==> config.mk <==
export PLATFORM = ihp-sg13g2
export DESIGN_NAME = timer
export DESIGN_NICKNAME = d
export VERILOG_FILES = /design/src/rtl/timer_pkg.sv /design/src/rtl/timer.sv
export SDC_FILE = /design/constraint.sdc
export NUM_CORES = 1
export LEC_CHECK = 0
export ABC_AREA = 1
export BUFFER_PORTS_ARGS = -buffer_cell sg13g2_buf_2
export CORE_MARGIN = 17
export CORE_UTILIZATION = 30
export DETAILED_ROUTE_END_ITERATION = 6
export PLACE_DENSITY_LB_ADDON = 0.05
export SETUP_SLACK_MARGIN = 0.05
export SLEW_MARGIN = 5
export SYNTH_ARGS = -nofsm -noshare
export SYNTH_HDL_FRONTEND = slang
export SYNTH_SLANG_ARGS = --single-unit
==> constraint.sdc <==
create_clock -name clk -period 2.5 [get_ports clk]
set_clock_uncertainty 0.1 [all_clocks]
set_input_delay 0.5 -clock clk [delete_from_list [all_inputs] [get_ports clk]]
set_output_delay 0.5 -clock clk [all_outputs]
set_load 0.03 [all_outputs]
==> src/rtl/timer_pkg.sv <==
// Shared types and bus addresses for the DIV/TIMA/TMA/TAC timer.
package timer_pkg;

  typedef enum logic [1:0] {
    TimerIdle     = 2'd0,
    TimerOverflow = 2'd1,
    TimerReload   = 2'd2
  } timer_state_e;

  localparam logic [15:0] ADDR_DIV  = 16'hFF04;
  localparam logic [15:0] ADDR_TIMA = 16'hFF05;
  localparam logic [15:0] ADDR_TMA  = 16'hFF06;
  localparam logic [15:0] ADDR_TAC  = 16'hFF07;

endpackage

==> src/rtl/timer.sv <==
// Game Boy DIV/TIMA/TMA/TAC timer on the CPU bus, with delayed TMA reload and IRQ.
// state    | meaning
// Idle     | TIMA counts on falling edges of the selected divider tap
// Overflow | TIMA reads 0x00 for 4 clk; reload from TMA and irq at ph=3
// Reload   | 4 clk after reload; TIMA writes ignored, TMA writes also land in TIMA
module timer
  import timer_pkg::*;
(
  input  logic        clk,
  input  logic        reset_n,
  input  logic [1:0]  t_cycle,
  input  logic [15:0] mem_addr,
  input  logic        mem_enable,
  input  logic        mem_write,
  input  logic [7:0]  mem_wdata,
  output logic [7:0]  mem_rdata,
  output logic        sel,
  output logic        irq_timer
);

  logic [15:0]  sys_cnt;
  logic [7:0]   tima, tima_nx;
  logic [7:0]   tma;
  logic [2:0]   tac;
  logic         tick_q;
  timer_state_e state, state_nx;
  logic [1:0]   ph, ph_nx;
  logic         irq_nx;

  logic tap_bit, tick, fall;
  logic wr_en, wr_div, wr_tima, wr_tma, wr_tac;

  assign sel = mem_enable && (mem_addr >= ADDR_DIV) && (mem_addr <= ADDR_TAC);

  assign wr_en   = sel && mem_write && (t_cycle == 2'd3);
  assign wr_div  = wr_en && (mem_addr == ADDR_DIV);
  assign wr_tima = wr_en && (mem_addr == ADDR_TIMA);
  assign wr_tma  = wr_en && (mem_addr == ADDR_TMA);
  assign wr_tac  = wr_en && (mem_addr == ADDR_TAC);

  always_comb begin
    tap_bit = 1'b0;
    case (tac[1:0])
      2'b00:   tap_bit = sys_cnt[9];
      2'b01:   tap_bit = sys_cnt[3];
      2'b10:   tap_bit = sys_cnt[5];
      default: tap_bit = sys_cnt[7];
    endcase
  end

  // A DIV clear or TAC change that drops the tap also reads as a falling edge here.
  assign tick = tac[2] & tap_bit;
  assign fall = tick_q & ~tick;

  always_comb begin
    mem_rdata = 8'hFF;
    if (sel) begin
      case (mem_addr)
        ADDR_DIV:  mem_rdata = sys_cnt[15:8];
        ADDR_TIMA: mem_rdata = tima;
        ADDR_TMA:  mem_rdata = tma;
        ADDR_TAC:  mem_rdata = {5'b11111, tac};
        default:   mem_rdata = 8'hFF;
      endcase
    end
  end

  always_comb begin
    state_nx = state;
    ph_nx    = ph + 2'd1;
    tima_nx  = tima;
    irq_nx   = 1'b0;
    case (state)
      TimerIdle: begin
        ph_nx = 2'd0;
        if (wr_tima) begin
          tima_nx = mem_wdata;
        end else if (fall) begin
          if (tima == 8'hFF) begin
            tima_nx  = 8'h00;
            state_nx = TimerOverflow;
          end else begin
            tima_nx = tima + 8'd1;
          end
        end
      end
      TimerOverflow: begin
        if (wr_tima) begin
          tima_nx  = mem_wdata;
          state_nx = TimerIdle;
          ph_nx    = 2'd0;
        end else if (ph == 2'd3) begin
          // A TMA write on the reload edge is forwarded straight into TIMA.
          tima_nx  = wr_tma ? mem_wdata : tma;
          irq_nx   = 1'b1;
          state_nx = TimerReload;
          ph_nx    = 2'd0;
        end
      end
      TimerReload: begin
        if (wr_tma) begin
          tima_nx = mem_wdata;
        end else if (fall) begin
          tima_nx = tima + 8'd1;
        end
        if (ph == 2'd3) begin
          state_nx = TimerIdle;
          ph_nx    = 2'd0;
        end
      end
      default: begin
        state_nx = TimerIdle;
        ph_nx    = 2'd0;
      end
    endcase
  end

  always_ff @(posedge clk or negedge reset_n) begin
    if (!reset_n) begin
      sys_cnt   <= 16'h0000;
      tima      <= 8'h00;
      tma       <= 8'h00;
      tac       <= 3'b000;
      tick_q    <= 1'b0;
      state     <= TimerIdle;
      ph        <= 2'd0;
      irq_timer <= 1'b0;
    end else begin
      sys_cnt   <= wr_div ? 16'h0000 : sys_cnt + 16'd1;
      tick_q    <= tick;
      if (wr_tma) tma <= mem_wdata;
      if (wr_tac) tac <= mem_wdata[2:0];
      tima      <= tima_nx;
      state     <= state_nx;
      ph        <= ph_nx;
      irq_timer <= irq_nx;
    end
  end

endmodule

## After elaboration in Yosys (flattened, before gate mapping)

Index checks and enable logic that the tools add are counted.

| word-level totals | value |
|---|---|
| input port bits | 30 |
| output and inout port bits | 10 |
| flip-flop bits (word level) | 41 |

| operators by class | value |
|---|---|
| magnitude comparators | 2 |
| mux-type cells | 26 |
| bitwise logic cells | 3 |
| equal/unequal tests | 18 |
| add/sub/neg operators | 3 |
| reduce and logical (&&, ||, !) cells | 13 |

Operator list:

| kind | count |
|---|---|
| two-way mux 8 bit | 9 |
| == test 16 bit, second input constant | 4 |
| case mux 8 bit (4 select lines) | 1 |
| case mux 8 bit (3 select lines) | 1 |
| adder 16 x 1 -> 16 bit, second input constant | 1 |
| greater-or-equal comparator 16 bit, second input constant | 1 |
| <= comparator 16 bit, second input constant | 1 |
| two-way mux 16 bit | 1 |
| two-way mux 2 bit | 8 |
| inequality test 3 bit, second input constant | 3 |
| adder 8 x 1 -> 8 bit, second input constant | 1 |
| == test 2 bit, second input constant | 4 |
| == test 8 bit, second input constant | 1 |
| logical AND 1 bit | 8 |
| inequality test 2 bit, second input constant | 4 |
| case mux 2 bit (3 select lines) | 1 |
| AND reduction 5 bit | 1 |
| == test 2 x 1 -> 1 bit, second input constant | 2 |
| zero test 2 bit | 2 |
| case mux 2 bit (2 select lines) | 1 |
| AND reduction 4 bit | 1 |
| two-way mux 1 bit | 3 |
| case mux 1 bit (3 select lines) | 1 |
| nonzero test 3 bit | 1 |
| other kinds (3) | 4 |

## Logic depth before layout (Yosys ltp)

Gate-level depths: netlist (run 1).

| depth | value |
|---|---|
| depth in word-level cells | 10 |
| mapped depth | 13 |

## Worst setup path before layout (run 1)

OpenSTA, ideal clock, no wires.

| timing | value |
|---|---|
| path kind | in2out |
| start | input mem_addr[6] |
| end | output mem_rdata[4] |
| slack | 244 ps |
| buffers on the path | 0 |
| data required time | 1,900 ps |
| cell stages on the path | 6 |
| arrival time | 1,656 ps |
| cell sequence | nor4_2 > nand3_1 > nor2_1 > inv_1 > nor2_1 > nand4_1 |

| on the way | value |
|---|---|
| longest elaborated chain between the ends | 4 |
| elaborated cells on any way between the ends | 10 |

RTL lines:

| element | RTL line | text |
|---|---|---|
| from (decl) | timer.sv:12 | `input logic [15:0] mem_addr,` |
| greater-or-equal comparator 16 bit | timer.sv:33 | `assign sel = mem_enable && (mem_addr >= ADDR_DIV) && (mem_addr <= ADDR_TAC);` |
| logical AND 1 bit | timer.sv:33 |  |
| logical AND 1 bit * | timer.sv:33 |  |
| via sel | timer.sv:17 | `output logic sel,` |
| two-way mux 8 bit * | timer.sv:57 | `if (sel) begin` |
| to (decl) | timer.sv:16 | `output logic [7:0] mem_rdata,` |

The timed path passes the listed nets; every way through them passes the cells marked *.

## Worst setup path after layout (run 1)

| timing | value |
|---|---|
| start | input mem_addr[6] |
| end | output mem_rdata[4] |

| on the way | value |
|---|---|
| longest elaborated chain between the ends | 4 |
| elaborated cells on any way between the ends | 10 |

RTL lines:

| element | RTL line |
|---|---|
| greater-or-equal comparator 16 bit | timer.sv:33 |
| logical AND 1 bit (2 in a row) | timer.sv:33 |
| two-way mux 8 bit * | timer.sv:57 |

Every way passes the cells marked *; elsewhere a longest branch is shown, timed or not.

==> results of run 1 <==
==> synth_stat cells (all sizes together) <==
cell	instances	share of area, %
or3	1	0.29
and2	1	0.21
nor3	20	5.2
a21oi	8	1.8
nor2	38	6.3
a221oi	1	0.33
or2	1	0.21
nand3	22	4.6
xor2	4	1.3
mux2	1	0.42
nand2	96	17
nand4	9	2.3
nor4	1	0.50
buf	5	1.2
nor2b	8	1.7
nand2b	7	1.6
dfrbpq	41	46
o21ai	16	3.3
inv	32	4.1
a22oi	3	0.75
xnor2	3	1.0
==> through the flow <==
step	cells	setup WS [ps]	power, mW	util, %	hold slack (ps)
3_3_place_gp	365	332.5	0.9213	33.78	157.6
6_report	381	314.4	1.214	34.98	166.1
2_1_floorplan	318	244.0	0.8929	-	139.1
5_1_grt	381	125.4	1.258	34.98	190.5
3_5_place_dp	365	297.8	0.9213	33.78	154.7
4_1_cts	381	300.4	1.224	34.98	170.5
==> final cells by class <==
cell class | count | area, um^2
fill | 965 | 9143
multi-input combinational | 240 | 2112
sequential | 41 | 2009
timing repair buffer | 52 | 450.0
inverter | 32 | 179.6
clock buffer | 9 | 130.6
clock inverter | 7 | 38.10
==> logic make-up after synthesis <==
group / share of synthesized area [%]
simple gates: 39.56
flops: 46.15
buf+inv: 5.336
compound gates: 6.208
xor+xnor: 2.334
mux: 0.4169
==> routing by layer <==
metal   global-route usage (%)  wire length, um  vias up  part of all wire [%]
Metal5                       0                0        -                     0
Metal4                       0                8        0                 0.091
Metal3                   8.583             3805        2                    43
Metal2                   13.41             4955      942                    57
Metal1                       -                -     1185                     -
==> cell usage in the layout (no fill, tap or decap), types with 9 or more instances in the layout <==
cell type  instances
nand2_1           87
dfrbpq_1          41
buf_2             40
inv_1             38
nor2_1            38
nand3_1           22
o21ai_1           16
nor3_1            14
buf_1             12
nand4_1            9
nand2_2            9
buf_4              9
==> worst min path at each step <==
stage,end,slack (ps),depth (start not counted),startpoint
finish,ph[0],170,1,ph[0]
global route,ph[0],190,1,ph[0]
CTS,ph[0],170,1,ph[0]
detailed placement,ph[0],150,1,ph[0]
global placement,ph[0],160,1,ph[0]
floorplan,ph[0],140,1,ph[0]
==> registers in the layout (all words and copies together), names as in the netlist <==
name,flops
state,2
tima,8
tma,8
tick_q,1
sys_cnt,16
tac,3
ph,2
irq_timer,1
==> report_power, final <==
part           internal, mW  switching, mW
combinational        0.0143         0.0178
clock                 0.141          0.164
sequential            0.877    0.000000173
==> flow_summary.yaml, run 1 <==
worst_setup_path:
  crit_family: "simple AND/OR/NAND/NOR gates"
  critPathMaxFanout: 5
  regToRegSetupSlack_ps: 890
  crit_chain: "buf_2, nor4_2, nand3_1, nor2_1, inv_1, nor2_1, nand4_1, buf_2"
  r2r-start: "sys_cnt[0]"
  slowest_delay_ps: 190
  crit_slowest_cell: "nor4_2"
  critPathBufInv: 3
  critPathLaunchType: "input port"
  reg2regPathDepth: 9
  crit_start: "mem_addr[6]"
  worstSetupPathType: "in2out"
  worstPathArrival_ps: 1590
  timing.rr.end: "sys_cnt[15]"
  worst-endpoint-required_ps: 1900
  crit_path_end_kind: "output pin"
  cp_num_cells: 8
  worstSetupEndpoint: "mem_rdata[4]"
synth:
  ys_seq_elements: 41
  synthCells: 318
  syn_avg_cell_area_um2: 13.69
  yosys_warnings: 1
  synth-seq-area-share_pct: 46.15
  synth_area_mm2: 0.004353
  ys_types: 28
  synth_nets: 348
detailed_routing:
  drtIter0Drc: 73
  wire_per_inst_um: 23.01
  drcViolationCount: 0
  vias_per_cell: 5.588
  ant_nets: 0
  drt-total-wl_mm: 8.768
  num_vias: 2129
  first_pass_iters: 4
floorplanning:
  rows: 31
  initial_core_util_pct: 30.95
  pin_count: 40
  die_x_um: 154.5
  die_area_mm2: 0.02386
  taps: 0
  coreArea_mm2: 0.01406
  die_h_um: 154.5
global_routing:
  grt_first_pass_wirelength_mm: 14.23
  grtUsageTotal_pct: 5.362
  grt_pass1_vias: 2281
  grt_overflow_total: 0
  grt_max_degree: 9
  grt_antenna_before_repair: 0
clocking:
  cts_max_path_buffers: 2
  htree_levels: 3
  clkTransAtPathRegs_ps: 50
  cts_sinks: 41
  cts_setup_buffers: 0
  cts-root-buf: "buf_4"
  cts_tree: "done"
  cts-resized-gates: 0
  cts_inserted_buffers: 9
  clk_latency_ps: 230
  ctsHoldBuffers: 0
timing:
  worst_pin_slew_ps: 290.5
  setup-tns-final_ps: 0
  min_period_over_period_pct: 87.43
  rsz0062_at_grt: "no"
  timing.final.crit_period_ps: 2186
  slew_viol_final: 0
  fmax_mhz: 457.5
  slew_headroom_pct: 88.41
  finalHoldViolCount: 0
  fanout_violations: 0
  setup_violations: 0
power:
  power_leakage_nw: 579.9
  vdd_drop_max_v: 0.003984
  p_per_area_mw_per_mm2: 246.8
final_layout:
  final_nets: 406
  syn2layout_area_growth_pct: 13.01
  drive_gt1_share_pct: 17.85
  diodes: 0
  final_area_mm2: 0.004919
place:
  finalWeightedCongestion: 0.4530
  postPlaceCellArea_mm2: 0.004750
  hpwl_mm: 7.194
  portBuffers: 39
run_status:
  outcome: "complete, no violations"
job:
  cap_violations: 0
min_path:
  hp-class: "reg2reg"
No activity file was read; power rests on OpenSTA's default activity.
==> run 2, diff against run 1 <==
--- a/config.mk
+++ b/config.mk
@@ -5,11 +5,12 @@
 export SDC_FILE = /design/constraint.sdc
 export NUM_CORES = 1
 export LEC_CHECK = 0
-export ABC_AREA = 1
 export BUFFER_PORTS_ARGS = -buffer_cell sg13g2_buf_2
 export CORE_MARGIN = 17
 export CORE_UTILIZATION = 30
+export CTS_BUF_LIST = sg13g2_buf_8
 export DETAILED_ROUTE_END_ITERATION = 6
+export GPL_ROUTABILITY_DRIVEN = 0
 export PLACE_DENSITY_LB_ADDON = 0.05
 export SETUP_SLACK_MARGIN = 0.05
 export SLEW_MARGIN = 5
==> flow_summary.yaml, run 2 <==
synth:
  synth_area_mm2: 0.004124
  synthCells: 243
  synth-seq-area-share_pct: 48.70
  synth_commonest_cells: "nor2_1, dfrbpq_1, o21ai_1, mux2_1, nand2_1"
  synth_simple_gate_area_share_pct: 23.45
  synth_compound_area_share_pct: 9.810
  synth_comb_area_leader: "simple AND/OR/NAND/NOR gates"
  netlist.area_leader.share_pct: 48.70
  synth_nets: 273
  synth_xor_area_share_pct: 5.631
  synth_most_common_cell: "nor2_1"
  syn_avg_cell_area_um2: 16.97
  ys_seq_elements: 41
  synth_top_area_cell: "dfrbpq_1"
  synth-main-ff-cell: "dfrbpq_1"
  synth_top_cells_by_area: "dfrbpq_1, nor2_1, mux2_1"
  muxShareOfSynthArea_pct: 10.25
  ys_types: 27
  yosys_warnings: 1
timing:
  whs_ps: 173.8
  worst_pin_slew_ps: 284.1
  rsz0062_at_grt: "no"
  slew_headroom_pct: 88.67
  finalHoldViolCount: 0
  fanout_violations: 0
  timing.final.crit_period_ps: 2110
  fmax_mhz: 473.9
  setup_violations: 0
  slew_viol_final: 0
  min_period_over_period_pct: 84.41
  setup-tns-final_ps: 0
min_path:
  hp-class: "reg2reg"
  min_from: "ph[0]"
clocking:
  htree_levels: 3
  cts-resized-gates: 0
  cts_setup_buffers: 0
  cts_inserted_buffers: 9
  cts_max_path_buffers: 2
  cts_sinks: 41
  clkTransAtPathRegs_ps: 30
  ctsHoldBuffers: 0
  clk_latency_ps: 170
  cts_tree: "done"
  cts-root-buf: "buf_8"
detailed_routing:
  num_vias: 1925
  wire_per_inst_um: 27.73
  vias_per_cell: 6.190
  drtIter0Drc: 75
  drt-total-wl_mm: 8.623
  ant_nets: 0
  drcViolationCount: 0
  first_pass_iters: 4
floorplanning:
  die_x_um: 151.3
  pin_count: 40
  die_area_mm2: 0.02288
  die_h_um: 151.3
  taps: 0
  coreArea_mm2: 0.01323
  rows: 30
  initial_core_util_pct: 31.18
worst_setup_path:
  r2r-start: "sys_cnt[0]"
  reg2regPathDepth: 7
  worstPathArrival_ps: 1510
  regToRegSetupSlack_ps: 900
  worst-endpoint-required_ps: 1900
  crit_start: "mem_addr[2]"
  crit_path_end_kind: "output pin"
  worstSetupEndpoint: "mem_rdata[3]"
  critPathMaxFanout: 5
  critPathLaunchType: "input port"
  timing.rr.end: "sys_cnt[15]"
  worstSetupPathType: "in2out"
final_layout:
  largest_register: "sys_cnt"
  top_regs: "sys_cnt: 16 flops, tima: 8 flops, tma: 8 flops"
  final_nets: 336
  drive_gt1_share_pct: 16.08
  multi_input_area_mm2: 0.002027
  regArea_mm2: 0.002009
  largest_reg_flops: 16
  layout_commonest_cell: "nor2_1"
  fillers: 864
  diodes: 0
  syn2layout_area_growth_pct: 16.89
  layout_common_cells: "nor2_1, dfrbpq_1, buf_2"
power:
  vdd_drop_max_v: 0.005007
  power_leakage_nw: 543.1
  finalPower_mw: 1.399
  p_per_area_mw_per_mm2: 290.2
global_routing:
  grt_overflow_total: 0
  grtUsageTotal_pct: 5.292
  grt_pass1_vias: 1982
  grt_antenna_before_repair: 0
  grt_first_pass_wirelength_mm: 13.38
  grt_max_degree: 9
job:
  cap_violations: 0
place:
  hpwl_mm: 6.782
  portBuffers: 39
run_status:
  outcome: "complete, no violations"
-- run 2: critical path: stages --
cell and delay (ps):
buf_2 50, nor2b_1 90, nand4_1 220, nor3_1 140
buf_1 150, buf_1 160, o21ai_1 70, buf_2 120
-- run 2: worst min path at each step --
| stage | depth (start not counted) | slack (ps) | endpoint |
|---|---|---|---|
| 2_1_floorplan | 1 | 150 | ph[0] |
| 3_3_place_gp | 1 | 170 | ph[0] |
| 3_5_place_dp | 1 | 160 | ph[0] |
| 4_1_cts | 1 | 170 | ph[0] |
| 5_1_grt | 1 | 200 | ph[0] |
| 6_report | 1 | 170 | ph[0] |
-- run 2: final cells by class --
cell class                      count  share of cell area [%]
Sequential cell                    41                   41.66
Timing Repair Buffer               58                   10.20
Clock inverter                      7                  0.7904
Multi-Input combinational cell    188                   42.04
Clock buffer                        9                   4.403
Inverter                            8                  0.9033
-- run 2: power breakdown --
part / internal, mW / switching [mW]
Clock: 0.273 / 0.185
Combinational: 0.0256 / 0.0261
Sequential: 0.887 / 0.00241
Total: 1.18 / 0.214
-- run 2: kinds of logic after synthesis --
family	Yosys count
AO/OA/AOI/OAI	40
multiplexers	20
XOR/XNOR	16
AND/OR/NAND/NOR	112
flip-flops	41
buffers and inverters	14
-- run 2: per-stage QoR --
stage	std cells	area (um^2)	setup WS [ps]	util [%]
final	311	4821	389.8	36.45
after global routing	311	4821	291.1	36.45
after CTS	311	4821	373.9	36.45
after detailed placement	295	4570	379.2	34.55
after global placement	295	4570	413.6	34.55
after floorplan	243	4124	136.1	-
-- run 2: per-layer routing --
layer	vias up	routed length, um	share of wire (%)	global-route usage (%)
Metal1	1019	-	-	-
Metal2	892	4832	56	13.26
Metal3	14	3739	43	8.476
Metal4	0	52	0.60	0
Metal5	-	0	0	0
==> run 3, diff against run 2 <==
--- a/config.mk
+++ b/config.mk
@@ -5,6 +5,7 @@
 export SDC_FILE = /design/constraint.sdc
 export NUM_CORES = 1
 export LEC_CHECK = 0
+export ABC_AREA = 1
 export BUFFER_PORTS_ARGS = -buffer_cell sg13g2_buf_2
 export CORE_MARGIN = 17
 export CORE_UTILIZATION = 30
==> constraint.sdc (replaced) <==
create_clock -name clk -period 1.9 [get_ports clk]
set_clock_uncertainty 0.1 [all_clocks]
set_input_delay 0.38 -clock clk [delete_from_list [all_inputs] [get_ports clk]]
set_output_delay 0.38 -clock clk [all_outputs]
set_load 0.03 [all_outputs]
==> flow_summary.yaml, run 3 (same netlist as run 1, synthesis figures left out) <==
final_layout:
  final_nets: 431
  largest_reg_flops: 16
  top_regs: "sys_cnt: 16 flops, tima: 8 flops, tma: 8 flops"
  instances_no_fill: 406
  final_area_mm2: 0.005351
  syn2layout_area_growth_pct: 22.93
  layout_commonest_cell: "nand2_1"
  fillers: 933
  layout_common_cells: "nand2_1, buf_2, dfrbpq_1"
  fin_util_pct: 38.05
  multi_input_area_mm2: 0.002128
  regArea_mm2: 0.002009
  largest_register: "sys_cnt"
  diodes: 0
  drive_gt1_share_pct: 21.18
timing:
  timing.final.crit_period_ps: 1830
  fmax_mhz: 546.4
  worst_pin_slew_ps: 241.3
  whs_ps: 162.6
  fanout_violations: 0
  slew_headroom_pct: 90.38
  finalHoldViolCount: 0
  slew_viol_final: 0
  setup-tns-final_ps: 0
  setup_violations: 0
  min_period_over_period_pct: 96.33
  setup_slack_ps: 69.81
  rsz0062_at_grt: "yes"
detailed_routing:
  wire_per_inst_um: 22.51
  metal3_length_mm: 3.805
  wl_metal2_mm: 5.298
  drcViolationCount: 0
  vias_per_cell: 5.510
  route.metal4.wl_um: 35
  drt-total-wl_mm: 9.138
  num_vias: 2237
  first_pass_iters: 4
  drtIter0Drc: 80
  ant_nets: 0
worst_setup_path:
  worstSetupPathType: "in2out"
  critPathMaxFanout: 4
  r2r-start: "sys_cnt[0]"
  reg2regPathDepth: 10
  critPathLaunchType: "input port"
  worstPathArrival_ps: 1350
  crit_path_end_kind: "output pin"
  worst-endpoint-required_ps: 1420
  timing.rr.end: "sys_cnt[15]"
  regToRegSetupSlack_ps: 270
clocking:
  cts_inserted_buffers: 9
  htree_levels: 3
  clk_latency_ps: 180
  cts_sinks: 41
  cts_tree: "done"
  cts-root-buf: "buf_8"
  clkTransAtPathRegs_ps: 30
  cts_max_path_buffers: 2
floorplanning:
  initial_core_util_pct: 30.95
  die_area_mm2: 0.02386
  coreArea_mm2: 0.01406
  rows: 31
  die_x_um: 154.5
  pin_count: 40
  die_h_um: 154.5
  taps: 0
min_path:
  min_from: "ph[0]"
  hp-class: "reg2reg"
  min_to: "ph[0]"
  hold_path_depth: 1
global_routing:
  grt_max_degree: 9
  grt_first_pass_wirelength_mm: 14.37
  grt_overflow_total: 0
  grtUsageTotal_pct: 5.424
  grt_pass1_vias: 2303
  grt_antenna_before_repair: 0
power:
  vdd_drop_max_v: 0.004945
  power_leakage_nw: 563.4
  finalPower_mw: 1.817
  p_per_area_mw_per_mm2: 339.7
run_status:
  outcome: "complete, no violations"
place:
  place_ws_ps: -2.860
  dp.cells: 377
  postPlaceCellArea_mm2: 0.004883
  hpwl_mm: 7.261
  portBuffers: 39
job:
  cap_violations: 0
## run 3: cell types whose count changed in the layout (fill, tap and decap cells not counted), moves of 6 or more
cell	change
inv_1	+21
nor2_1	-7
nand2b_1	-6
nand2_1	+72
nand3_1	+15
nand2_2	+11
nor3_1	+8
o21ai_1	-6
mux2_1	-16
xnor2_1	-6
buf_1	+7
## run 3: what timing repair did
| action | in CTS | in global routing |
|---|---|---|
| gates resized for setup | 0 | 18 |
| gates cloned | 0 | 0 |
| setup endpoints to repair | 5 | 16 |
| hold buffers | 0 | 0 |
| pin swaps | 1 | 10 |
| setup buffers | 1 | 12 |
## run 3: layer usage
layer   vias to the layer above  track usage, %  part of all wire [%]
Metal1                     1236               -                     -
Metal2                      989           14.17                    58
Metal3                       12           8.216                    42
Metal4                        0               0                  0.38
Metal5                        -               0                     0
## run 3: final cells by class
cell class                 count  area share, %
clock buffer                   9          3.967
clock inverter                 7         0.7121
inverter                      32          3.493
multi-input combinational    240          39.78
sequential                    41          37.54
timing repair buffer          77          14.51
## run 3: worst max path at each step
stage / start / end / slack (ps) / cells after the start
floorplan: mem_addr[6] / mem_rdata[4] / 60 / 6
global placement: mem_addr[6] / tima[3] / 40 / 11
detailed placement: mem_addr[6] / tima[4] / -3 / 11
CTS: mem_addr[6] / mem_rdata[7] / 50 / 8
global route: mem_addr[5] / mem_rdata[7] / -30 / 8
finish: mem_addr[5] / mem_rdata[1] / 70 / 9
## run 3: worst max-delay path, cell delays in order
cell and delay, ps:
buf_16 60, nor4_2 160, nand3_1 150, nor2_2 100, inv_2 70, buf_1 80, a21oi_1 60, nand4_1 140
buf_2 150
## run 3: report_power, final
| part | internal [mW] | switching [mW] |
|---|---|---|
| sequential | 1.16 | 0.000000239 |
| clock | 0.359 | 0.251 |
| combinational | 0.0245 | 0.0242 |
| total | 1.54 | 0.275 |
